`config.mk`:
```
export PLATFORM = asap7
export DESIGN_NAME = seq_muldiv
export DESIGN_NICKNAME = d
export VERILOG_FILES = /design/src/rtl/seq_muldiv.sv
export SDC_FILE = /design/constraint.sdc
export NUM_CORES = 1
export LEC_CHECK = 0
export BUFFER_PORTS_ARGS = -buffer_cell BUFx2_ASAP7_75t_R
export CORE_ASPECT_RATIO = 1.75
export CORE_UTILIZATION = 36
export CORNER = BC
export CTS_BUF_LIST = BUFx16f_ASAP7_75t_R
export CTS_CLUSTER_SIZE = 12
export DETAILED_ROUTE_END_ITERATION = 8
export PLACE_DENSITY = 0.56
export SKIP_CTS_REPAIR_TIMING = 1
export SLEW_MARGIN = 5
export SYNTH_ARGS = -nofsm -noshare
export SYNTH_HDL_FRONTEND = slang
export SYNTH_SLANG_ARGS = --single-unit
export TNS_END_PERCENT = 1
```
`constraint.sdc`:
```
# times in ps, capacitances in fF
create_clock -name clk -period 400 [get_ports clk]
set_input_delay 20 -clock clk [delete_from_list [all_inputs] [get_ports clk]]
set_output_delay 20 -clock clk [all_outputs]
set_load 2 [all_outputs]
```
`src/rtl/seq_muldiv.sv`:
```
// Iterative MULTU/MULT/DIVU/DIV unit, one bit per cycle, results on hi/lo.
// Optional feature: define MULDIV_EARLY_OUT_EN to let multiplies leave CALC early.
module seq_muldiv #(
  parameter int N = 32
) (
  input  logic         clk,
  input  logic         rst,
  input  logic         start,
  input  logic [1:0]   op,
  input  logic [N-1:0] operand_a,
  input  logic [N-1:0] operand_b,
  output logic [N-1:0] hi,
  output logic [N-1:0] lo,
  output logic         busy,
  output logic         done,
  output logic         div_by_zero
);

  typedef enum logic [1:0] {S_IDLE, S_CALC, S_FIX, S_DONE} state_t;
  localparam int CW = $clog2(N+1);

  state_t          state_q, state_d;
  logic [CW-1:0]   cnt_q, cnt_d;
  logic            is_div_q, is_div_d;
  logic            neg_q_q, neg_q_d;   // sign of product / quotient
  logic            neg_r_q, neg_r_d;   // sign of remainder
  logic [N-1:0]    a_raw_q, a_raw_d;
  logic [N-1:0]    b_q, b_d;
  logic [2*N-1:0]  mc_q, mc_d;
  logic [2*N-1:0]  acc_q, acc_d;       // mul: product; div: {remainder, dividend/quotient}
  logic [N-1:0]    hi_q, hi_d, lo_q, lo_d;
  logic            dz_q, dz_d;

  logic            a_neg, b_neg, calc_end, ge;
  logic [N-1:0]    a_mag, b_mag, rem_new;
  logic [N:0]      r_sh;
  logic [2*N-1:0]  prod_fix;

`ifdef MULDIV_EARLY_OUT_EN
  // Multiplies stop once no multiplier bits remain to be consumed.
  assign calc_end = (cnt_q == CW'(N)) || (!is_div_q && (b_q == '0));
`else
  assign calc_end = (cnt_q == CW'(N));
`endif

  assign a_neg = op[0] & operand_a[N-1];
  assign b_neg = op[0] & operand_b[N-1];
  assign a_mag = a_neg ? (~operand_a + 1'b1) : operand_a;
  assign b_mag = b_neg ? (~operand_b + 1'b1) : operand_b;

  // Restoring step: shift next dividend bit into the partial remainder.
  assign r_sh    = {acc_q[2*N-1:N], acc_q[N-1]};
  assign ge      = (r_sh >= {1'b0, b_q});
  assign rem_new = ge ? (r_sh[N-1:0] - b_q) : r_sh[N-1:0];
  assign prod_fix = neg_q_q ? (~acc_q + 1'b1) : acc_q;

  always_comb begin
    state_d  = state_q;
    cnt_d    = cnt_q;
    is_div_d = is_div_q;
    neg_q_d  = neg_q_q;
    neg_r_d  = neg_r_q;
    a_raw_d  = a_raw_q;
    b_d      = b_q;
    mc_d     = mc_q;
    acc_d    = acc_q;
    hi_d     = hi_q;
    lo_d     = lo_q;
    dz_d     = dz_q;
    case (state_q)
      S_IDLE, S_DONE: begin
        if (start) begin
          state_d  = S_CALC;
          cnt_d    = '0;
          is_div_d = op[1];
          neg_q_d  = a_neg ^ b_neg;
          neg_r_d  = a_neg;
          a_raw_d  = operand_a;
          b_d      = b_mag;
          mc_d     = {{N{1'b0}}, a_mag};
          acc_d    = op[1] ? {{N{1'b0}}, a_mag} : '0;
          dz_d     = 1'b0;
        end else begin
          state_d = S_IDLE;
        end
      end
      S_CALC: begin
        if (calc_end) begin
          state_d = S_FIX;
        end else begin
          cnt_d = cnt_q + 1'b1;
          if (is_div_q) begin
            acc_d = {rem_new, acc_q[N-2:0], ge};
          end else begin
            if (b_q[0]) acc_d = acc_q + mc_q;
            mc_d = mc_q << 1;
            b_d  = b_q >> 1;
          end
        end
      end
      S_FIX: begin
        state_d = S_DONE;
        if (!is_div_q) begin
          {hi_d, lo_d} = prod_fix;
        end else if (b_q == '0) begin
          dz_d = 1'b1;
          lo_d = '1;
          hi_d = a_raw_q;
        end else begin
          lo_d = neg_q_q ? (~acc_q[N-1:0] + 1'b1) : acc_q[N-1:0];
          hi_d = neg_r_q ? (~acc_q[2*N-1:N] + 1'b1) : acc_q[2*N-1:N];
        end
      end
      default: state_d = S_IDLE;
    endcase
  end

  always_ff @(posedge clk or negedge rst) begin
    if (!rst) begin
      state_q  <= S_IDLE;
      cnt_q    <= '0;
      is_div_q <= 1'b0;
      neg_q_q  <= 1'b0;
      neg_r_q  <= 1'b0;
      a_raw_q  <= '0;
      b_q      <= '0;
      mc_q     <= '0;
      acc_q    <= '0;
      hi_q     <= '0;
      lo_q     <= '0;
      dz_q     <= 1'b0;
    end else begin
      state_q  <= state_d;
      cnt_q    <= cnt_d;
      is_div_q <= is_div_d;
      neg_q_q  <= neg_q_d;
      neg_r_q  <= neg_r_d;
      a_raw_q  <= a_raw_d;
      b_q      <= b_d;
      mc_q     <= mc_d;
      acc_q    <= acc_d;
      hi_q     <= hi_d;
      lo_q     <= lo_d;
      dz_q     <= dz_d;
    end
  end

  assign hi          = hi_q;
  assign lo          = lo_q;
  assign div_by_zero = dz_q;
  assign busy        = (state_q == S_CALC) || (state_q == S_FIX);
  assign done        = (state_q == S_DONE);

endmodule
```
* Word level (Yosys, flattened, before mapping)
Cells that the tools add are included.
** Word-level totals
- Register bits after elaboration :: 268
- Output and inout port bits :: 67
- Word-level logic and storage cells :: 85
** Cells by class
- $add $sub $neg :: 8
- Order comparisons :: 1
- Equality and inequality tests :: 11
- Muxes and demuxes :: 34
- Bitwise logic cells :: 8
- Reductions and logical operators :: 11
** Operators with widths (count)
- $mux W64 :: 8
- $mux W32 :: 13
- $pmux W64 S2 :: 2
- $add A32 B1 Y32 const B :: 4
- $not A32 Y32 :: 4
- $add A64 B1 Y64 const B :: 1
- $add A64 B64 Y64 :: 1
- $not A64 Y64 :: 1
- $pmux W32 S2 :: 1
- $ge A33 B32 Y1 :: 1
- $logic_not A32 Y1 :: 1
- $sub A32 B32 Y32 :: 1
- $mux W6 :: 2
- $ne A2 B2 Y1 const B :: 6
- $pmux W6 S2 :: 1
- $reduce_and A4 Y1 :: 3
- $add A6 B1 Y6 const B :: 1
- $eq A6 B6 Y1 const B :: 1
- $pmux W2 S3 :: 1
- $eq A2 B2 Y1 const B :: 2
- $mux W1 :: 4
- $reduce_bool A2 Y1 :: 2
- $ne A3 B3 Y1 const B :: 1
- $reduce_and A3 Y1 :: 1
- other kinds (9) :: 10

* Logic depth before layout (Yosys ltp)
Gate-level depths: netlist of run 1.
- Word-level depth :: 6
- Depth in mapped cells :: 13

* Worst setup path before layout of run 1
OpenSTA, ideal clock, no wires.
- Kind :: reg2reg
- Start :: register acc_q[1]
- End :: register acc_q[36]
- Setup time :: 14.9 ps
- Arrival time :: 311.2 ps
- Data required time :: 385.1 ps
- Setup slack :: 73.9 ps
- Stages on the path, launching flop included :: 14
- Path buffers :: 1
- Cells stage by stage :: DFFASRHQNx1 BUFx2 INVx1 FAx1 MAJx2 MAJx2 OA211x2 OA221x2 OAI21x1 AO21x1 AO21x1 XOR2x2 AND3x1 AO221x1
** Between the ends
- Cells in the longest elaborated chain, start to end :: 5
** RTL lines
- start: declaration :: line 30 : logic [2*N-1:0] acc_q, acc_d;
- start signal: assignment :: line 128 : acc_q <= '0;
- start signal: assignment :: line 141 : acc_q <= acc_d;
- $add A64 B64 Y64 :: line 95 : if (b_q[0]) acc_d = acc_q + mc_q;
- $mux W64 :: line 95
- $mux W64 :: line 92 : if (is_div_q) begin
- $mux W64 :: line 88 : if (calc_end) begin
- $pmux W64 S2 :: line 70 : case (state_q)
No other way between the ends. The select of a mux whose other input is x is not followed.
A chain may end at the register's enable or synchronous reset.

* Worst setup path in the final report of run 1
- Start :: register acc_q[0]
- End :: register hi_q[31] (netlist: hi[31])
** Between the ends
- Cells in the longest elaborated chain, start to end :: 4
** RTL lines
- $not A64 Y64 :: line 55 : assign prod_fix = neg_q_q ? (~acc_q + 1'b1) : acc_q;
- $add A64 B1 Y64 :: line 55
- $mux W64 :: line 55
- $mux W32 :: line 103 : if (!is_div_q) begin
- end signal: assignment :: line 142 : hi_q <= hi_d;
- end: declaration :: line 31 : logic [N-1:0] hi_q, hi_d, lo_q, lo_d;
No other way between the ends.

==> flow_summary.ini, run 1 <==
[outcome]
status = finished clean

[global_route]
grt_pass1_wl_um = 17310
top_usage_layer = M3
grt_usage_pct = 12.09
m4_usage_pct = 1.338
grt_max_degree = 87
gr-usage-m3_pct = 30.66
m2_usage_pct = 21.38
gr-total-overflow = 0
grt_pass1_vias = 26470

[floorplanning]
start_util_pct = 36.38
ioPinCount = 136
row_count = 158
die_area_sq_um = 1196
placeableCoreArea_sq_um = 1046
fp.dieH_um = 45.01
die_x_um = 26.57

[sta]
fmax_ghz = 2.701
slew_viol_final = 0
final-setup-viol-count = 0
post-route-period-util_pct = 92.56
slew_headroom_pct = 11.11
fin_setup_tns_ps = 0
final_hold_viol_count = 0
post-route-min-period_ps = 370.2
finalClockSkew_ps = 10.15
rsz0062_at_grt = no
tightest_slew_ps = 284.5

[synth]
yosysUniqueCellTypes = 50
yosys.area.top_type = DFFASRHQNx1
ys_top_cells_by_area = DFFASRHQNx1 27%, XNOR2x2 9.4%, AO21x1 6.3%
yosys_warnings = 1
ys_seq_elements = 268
synth_top_cell_area_share_pct = 26.70
syn_area_per_cell_sq_um = 0.1287
syn_inst = 2957
synth_flop_cell = DFFASRHQNx1
synth-async-reset-ratio_pct = 100.0
netlist_area_sq_um = 380.5
yosysSeqAreaShare_pct = 26.70
yosysMostFrequentCell = AO21x1
synth_common_cells = 275 x AO21x1, 268 x DFFASRHQNx1, 249 x BUFx2

[critical_path]
critPathMaxFanout = 10
crit_path_end_kind = flop
required_ps = 447
path_class = flop to flop
startpoint_type = flop
r2r_slack_ps = 30
worst_ep_arrival_time_ps = 417

[clock_network]
clock_path_buffers = 3
clk_latency_ps = 69
cts.sinks = 268
tritoncts = built
numCtsBuffers = 26
path_clk_slew_ps = 12
cts_root_buf = BUFx16f
htreeDepth = 1

[power]
power.density_nw_per_um2 = 28830
peakVddDrop_mv = 9.998
p_total_mw = 12.16
p_leak_nw = 254.3

[cells_and_area]
multi_input_area_sq_um = 251.8
antenna_cells = 0
fin_nets = 3438
syn_to_final_growth_pct = 10.87
seqCellArea_sq_um = 101.6
fillers = 5484
layout-drive-gt1-share_pct = 41.46

[detailed_routing]
drt-total-wl_um = 12490
ant_nets = 0
drc = 0
vias = 30440
first_iter_violations = 689
wl_per_cell_um = 3.390
via_per_inst = 8.264
dr.pass1.iters = 4

[place]
gp_congestion = 0.6317
port-buffer-count = 135
dp_hpwl_um = 9946

[job]
drv_cap = 0

[hold_path]
hp-class = input pin to flop
logic make-up after synthesis:
| logic type | synth area share, % |
|---|---|
| AO/OA/AOI/OAI | 28.08 |
| AND/OR/NAND/NOR | 21.48 |
| buffers and inverters | 7.159 |
| XOR/XNOR | 14.29 |
| flip-flops | 26.70 |
| adder cells (fa/ha/maj) | 2.280 |
| other | 0.01150 |
through the flow:
stage	std cells	hold slack (ps)	util [%]	instance area (sq um)	setup slack, ps
CTS	3578	-41.56	39.60	414.1	33.35
floorplan	3224	3.097	-	392.1	73.86
global placement	3550	38.17	38.72	404.9	42.62
finish	3683	0.9861	40.33	421.8	29.77
detailed placement	3550	38.53	38.72	404.9	41.83
global route	3683	0.04814	40.33	421.8	24.23
worst paths after layout:
check | to | depth (start not counted) | start
setup / recovery | hi[31] | 10 | acc_q[0]
hold / removal | b_q[28] | 4 | operand_b[28]
setup reg to reg | hi[31] | 10 | acc_q[0]
hold reg to reg | lo[14] | 1 | lo[14]
max in group asynchronous | b_q[17] | 5 | rst
min in group asynchronous | hi[23] | 4 | rst
flip-flops by register name, indices dropped and copies added, names as in the netlist, 2 cells and up:
register and count:
hi 32, cnt_q 6, acc_q 64, a_raw_q 32
mc_q 64, state_q 2, b_q 32, lo 32
metal layers:
layer	wire length [um]	up-vias
M1	-	10900
M5	635	2
M6	0	2
M4	660	252
M2	3746	17810
M3	7430	1478
M7	14	-
final cells by class:
type / count / share of cell area [%]
Inverter: 203 / 2.109
Clock inverter: 2 / 0.2074
Clock buffer: 26 / 1.977
Timing Repair Buffer: 366 / 6.951
Tap cell: 316 / 2.185
Multi-Input combinational cell: 2234 / 59.71
Sequential cell: 268 / 24.09
Tie cell: 268 / 2.779
worst max-delay path, stage by stage (launching register included):
cell and delay, ps:
DFFASRHQNx1 69, AND5x1 53, AND5x1 48, AND3x1 37, AOI21x1 17, NOR2x1 31
AND2x2 21, OA21x2 17, XNOR2x2 25, AO221x1 21, INVx1 6
cells in the final DEF (no fill, tap or decap), drive strengths merged, types with 3 or more instances in the layout:
cell type  synthesis  final
AO32              31     31
MAJ               63     63
AND4              66     66
OR4               26     26
OA21             151    151
OA31               4      4
OR5               11     11
NAND2            178    178
AOI221             6      6
AO21             275    275
AO211             10     10
AOI22             42     42
OR3              107    107
XNOR2            225    225
AND5              13     13
DFFASRHQN        268    268
AO22              18     18
AO221             42     42
NOR3               3      3
AOI21             88     88
BUF              251    392
NOR2              96     96
OR2               93     93
AND3             119    119
AND2             177    177
XOR2             114    114
TIEHI              1    268
AOI211            13     13
INV              203    203
OA211            122    122
AO31               5      5
OA22              18     18
OAI22             41     41
NAND3              9      9
OAI21             60     60
power breakdown:
| group | total (mW) | leakage [nW] | switching (mW) | internal [mW] |
|---|---|---|---|---|
| Combinational | 8.82 | 215 | 4.35 | 4.47 |
| Sequential | 2.29 | 30.7 | 0.663 | 1.63 |
| Clock | 1.05 | 8.91 | 0.442 | 0.605 |
(Power assumes the default switching activity.)
==> inputs of run 2 (changes only) <==
Settings changed: REMOVE_ABC_BUFFERS set to 1.
==> run 2 against run 1 <==
  * Worst setup slack lost 12 ps
  * Largest power group unchanged
  * Core utilization shrank 0.10 points
  * Non-clock buffer count shrank 11
  * Die area is the same
  * Highest routed layer unchanged
  * Cell count shrank 0.30%
  * First-iteration DRC count shrank 9.6%
  * Clock power is essentially flat
  * Combinational power is essentially flat
  * The run now ends with negative hold slack unresolved
  * Final area shrank 0.26%
  * Maximum frequency shrank 3.2%
==> flow_summary.ini, run 2 (synthesis gave the netlist of run 1 again) <==
[sta]
post-route-min-period_ps = 382.4
slew_viol_final = 0
rsz0062_at_grt = no
whs_ps = -0.2757
post-route-period-util_pct = 95.60
fmax_ghz = 2.615
tightest_slew_ps = 287.6
slew_headroom_pct = 10.11
final-setup-viol-count = 0
finalClockSkew_ps = 13.21
final_hold_viol_count = 1
setup_slack_ps = 17.58

[detailed_routing]
top_layer_used = M7
drt-total-wl_um = 12390
drc = 0
via_per_inst = 8.228
wl_m4_um = 664
vias = 30210
m3_length_um = 7508
ant_nets = 0
first_iter_violations = 623
m2_length_um = 3680
wl_per_cell_um = 3.373
dr.pass1.iters = 4

[cells_and_area]
mostFrequentLayoutCells = 274 x AO21x1, 268 x DFFASRHQNx1, 268 x TIEHIx1, 235 x BUFx2, 224 x XNOR2x2
layout-drive-gt1-share_pct = 41.27
multi_input_area_sq_um = 251.8
syn_to_final_growth_pct = 10.58
fillers = 5519
top_regs = acc_q x64, mc_q x64
fin_nets = 3427
post-route-util_pct = 40.23
antenna_cells = 0
mostFrequentLayoutCell = AO21x1
layout.cells.non_filler = 3672
seqCellArea_sq_um = 101.6

[place]
gp_congestion = 0.6750
dp_worst_setup_slack_ps = 34.74
dp_hpwl_um = 9832
port-buffer-count = 135
place_inst = 3543

[critical_path]
path_buf_inv = 1
cp_slowest_cell = DFFASRHQNx1
crit_path_frequent_cell = MAJx2
max_stage_delay_ps = 61
path_class = flop to flop
cp_top_family = compound AO/OA/AOI/OAI gates
path_cells = INVx1 > FAx1 > MAJx2 > MAJx2 > OA211x2 > OA221x2 > OAI21x1 > AO21x1 > AOI21x1 > XNOR2x2 > AOI221x1 > OAI22x1
required_ps = 444
worst_ep_arrival_time_ps = 426
startpoint_type = flop
critPathMaxFanout = 8
crit_path_end_kind = flop

[clock_network]
clock_path_buffers = 3
numCtsBuffers = 26
cts.sinks = 268
cts_root_buf = BUFx16f
tritoncts = built
clk_latency_ps = 69
htreeDepth = 1
path_clk_slew_ps = 11

[power]
power.density_nw_per_um2 = 28940
swShare_pct = 45.01
seq_power_share_pct = 18.8
p_switching_mw = 5.481
p_total_mw = 12.18
p_leak_nw = 253.5
intPower_mw = 6.694
p_comb_share_pct = 72.6
peakVddDrop_mv = 12.81
power_frac_clock_pct = 8.6

[hold_path]
hp-class = input pin to flop

[job]
drv_cap = 0

[floorplanning]
fp.dieH_um = 45.01
row_count = 158
die_area_sq_um = 1196
die_x_um = 26.57
placeableCoreArea_sq_um = 1046
start_util_pct = 36.38
ioPinCount = 136

[global_route]
grt_max_degree = 85
gr-total-overflow = 0
grt_pass1_wl_um = 17210
grt_pass1_vias = 26520
grt_usage_pct = 12.00

[outcome]
violations = negative hold slack
status = finished, violations left
[run 2: cell types whose count changed in the layout (fill, tap and decap cells not counted), sizes merged]
| cell | previous run | this run |
|---|---|---|
| BUF | 392 | 382 |
| CKINVDC | 2 | 1 |
[run 2: power by group through the flow]
stage               combinational, mW  sequential (mW)  clock (mW)
floorplan                        7.08             2.45           0
global placement                 8.68             2.30           0
detailed placement               8.68             2.29           0
CTS                              8.71             2.28        1.05
global route                     9.11             2.32        1.08
finish                           8.84             2.29        1.05
[run 2: layer usage]
layer / track usage [%] / up-vias
M1: - / 10870
M4: 1.460 / 237
M6: 0.005190 / 10
M7: 0.3850 / -
M2: 20.87 / 17720
M3: 31.09 / 1362
M5: 3.276 / 10
[run 2: final cells by class]
type                       count  share of cell area [%]
tie                          268                   2.786
multi-input combinational   2234                   59.86
inverter                     203                   2.114
sequential                   268                   24.15
tap                          316                   2.190
clock inverter                 1                 0.07624
timing repair buffer         355                   6.768
clock buffer                  27                   2.058
[run 2: worst paths after layout]
| path | slack, ps | endpoint | start | cells after the start |
|---|---|---|---|---|
| max in group asynchronous | 288 | b_q[11] | rst | 5 |
| worst max-delay path | 18 | acc_q[44] | acc_q[1] | 12 |
| worst min-delay path | -0.3 | a_raw_q[6] | operand_a[6] | 4 |
| worst max register to register | 18 | acc_q[44] | acc_q[1] | 12 |
| min in group asynchronous | 5 | acc_q[29] | rst | 4 |
| worst min register to register | 39 | lo[1] | lo[1] | 1 |
[run 2: through the flow]
stage                     setup TNS (ps)  cell area, sq um
after global placement                 0             404.4
after global routing                   0             420.7
after floorplan                   -62459             373.8
after detailed placement               0             404.4
after CTS                              0             413.4
final                                  0             420.7
[run 2: tightest hold or removal path, cell delays in order]
cell and delay, ps:
BUFx2 10, BUFx2 16, BUFx2 16, AO21x1 15
==> inputs of run 3 (changes only) <==
Clock period 400 ps to 480 ps, I/O delays scaled along.
==> run 3 against run 2 <==
  * The flow now finishes without violations
  * Cell count decreased by 2.2%
  * Clock skew decreased by 3.0 ps
  * Die area unchanged
  * Via count decreased by 0.59%
  * Sequential share of layout area increased by 0.42 points
  * Combinational power decreased by 20%
  * Non-clock buffer count decreased by 82
  * Worst hold slack improved by 3.4 ps
  * Sequential power decreased by 9.6%
==> flow_summary.ini, run 3 (synthesis gave the netlist of run 1 again) <==
[floorplanning]
start_util_pct = 36.38
die_area_sq_um = 1196
ioPinCount = 136
fp.dieH_um = 45.01
placeableCoreArea_sq_um = 1046
die_x_um = 26.57
row_count = 158

[clock_network]
cts_root_buf = BUFx16f
clock_path_buffers = 3
numCtsBuffers = 26
cts.sinks = 268
clk_latency_ps = 68
htreeDepth = 1
path_clk_slew_ps = 10
tritoncts = built

[sta]
final_hold_viol_count = 0
fin_setup_tns_ps = 0
rsz0062_at_grt = no
slew_headroom_pct = 22.75
slew_viol_final = 0
tightest_slew_ps = 247.2
fmax_ghz = 2.578
post-route-period-util_pct = 80.81
finalClockSkew_ps = 10.24
final-setup-viol-count = 0
post-route-min-period_ps = 387.9

[critical_path]
critPathMaxFanout = 20
timing.rr.end = acc_q[42]
required_ps = 535
path_class = flop to flop
startpoint_type = flop
worst_ep_arrival_time_ps = 443
reg2reg_depth = 11
r2r_slack_ps = 92
r2r-start = acc_q[59]
crit_path_end_kind = flop
startpoint = acc_q[59]

[detailed_routing]
m3_length_um = 7366
vias = 30040
m2_length_um = 3758
dr.pass1.iters = 6
wl_m4_um = 694
drt-total-wl_um = 12460
ant_nets = 0
drc = 0
wl_per_cell_um = 3.469
via_per_inst = 8.366
first_iter_violations = 599

[cells_and_area]
mostFrequentLayoutCells = 274 x AO21x1, 268 x DFFASRHQNx1, 268 x TIEHIx1, 224 x XNOR2x2, 216 x BUFx2
mostFrequentLayoutCell = AO21x1
antenna_cells = 0
syn_to_final_growth_pct = 8.695
final_cell_area_sq_um = 413.5
fin_nets = 3345
top_regs = acc_q x64, mc_q x64
layout-drive-gt1-share_pct = 39.80
layout.cells.non_filler = 3590

[power]
p_leak_nw = 246.9
peakVddDrop_mv = 8.890
power.density_nw_per_um2 = 24250

[hold_path]
hp-class = input pin to flop
min_path_cells = 4
hold_path.startpoint = operand_a[2]
worstHoldEndpoint = a_raw_q[2]

[place]
placed_cell_area_sq_um = 398.6
gp_congestion = 0.6863
port-buffer-count = 135
dp_hpwl_um = 9710
place_inst = 3480

[global_route]
grt_pass1_wl_um = 17270
grt_max_degree = 89
grt_pass1_vias = 26170
gr-total-overflow = 0
grt_usage_pct = 12.06

[job]
drv_cap = 0

[outcome]
status = finished clean
run 3: cell count changes in the layout (fill, tap and decap cells not counted):
cell | before | now
BUFx3 | 105 | 47
BUFx2 | 235 | 216
BUFx6f | 14 | 9
run 3: worst max-delay path by stage:
stage / slack [ps] / end / cells past startpoint
floorplan: -356 / b_q[12] / 5
global placement: 109 / acc_q[42] / 11
detailed placement: 104 / acc_q[42] / 11
CTS: 91 / acc_q[41] / 11
global route: 84 / acc_q[42] / 11
finish: 92 / acc_q[42] / 11
run 3: through the flow:
stage / hold WS (ps) / total power [mW] / setup slack [ps] / util, %
floorplan: 7.097 / 7.888 / -356.2 / -
global placement: 38.20 / 9.073 / 109.2 / 38.11
detailed placement: 38.35 / 9.065 / 104.4 / 38.11
CTS: -37.77 / 9.955 / 90.86 / 38.97
global route: 0.05022 / 10.30 / 84.36 / 39.54
finish: 3.149 / 10.03 / 92.11 / 39.54
run 3: routing by layer:
| layer | part of all wire (%) | track usage (%) | up-vias |
|---|---|---|---|
| M7 | 0.31 | 0.2968 | - |
| M6 | 0.016 | 0.01038 | 10 |
| M5 | 4.8 | 3.965 | 8 |
| M4 | 5.6 | 1.519 | 234 |
| M3 | 59 | 30.41 | 1490 |
| M2 | 30 | 21.41 | 17580 |
| M1 | - | - | 10710 |
run 3: final cells by class:
type | count | area (sq um)
inverters | 203 | 8.894
clock buffers | 27 | 8.661
fillers | 5406 | 632.3
flip-flops and latches | 268 | 101.6
well taps | 316 | 9.215
repair buffers | 273 | 21.29
multi-input cells | 2234 | 251.8
tie cells | 268 | 11.72
clock inverters | 1 | 0.3208
run 3: critical path, stage by stage, from the launching register on:
cell and delay, ps:
DFFASRHQNx1 72, XOR2x2 35, OR4x1 36, OR5x1 35, OR3x1 21, AO32x1 21, NAND2x1 12, AOI21x1 28
BUFx3 36, AND2x2 24, OR3x1 19, AO32x1 21
run 3: power breakdown:
| part | internal (mW) | total (mW) | switching (mW) |
|---|---|---|---|
| combinational | 3.61 | 7.09 | 3.48 |
| sequential | 1.36 | 2.07 | 0.714 |
| clock | 0.514 | 0.867 | 0.353 |
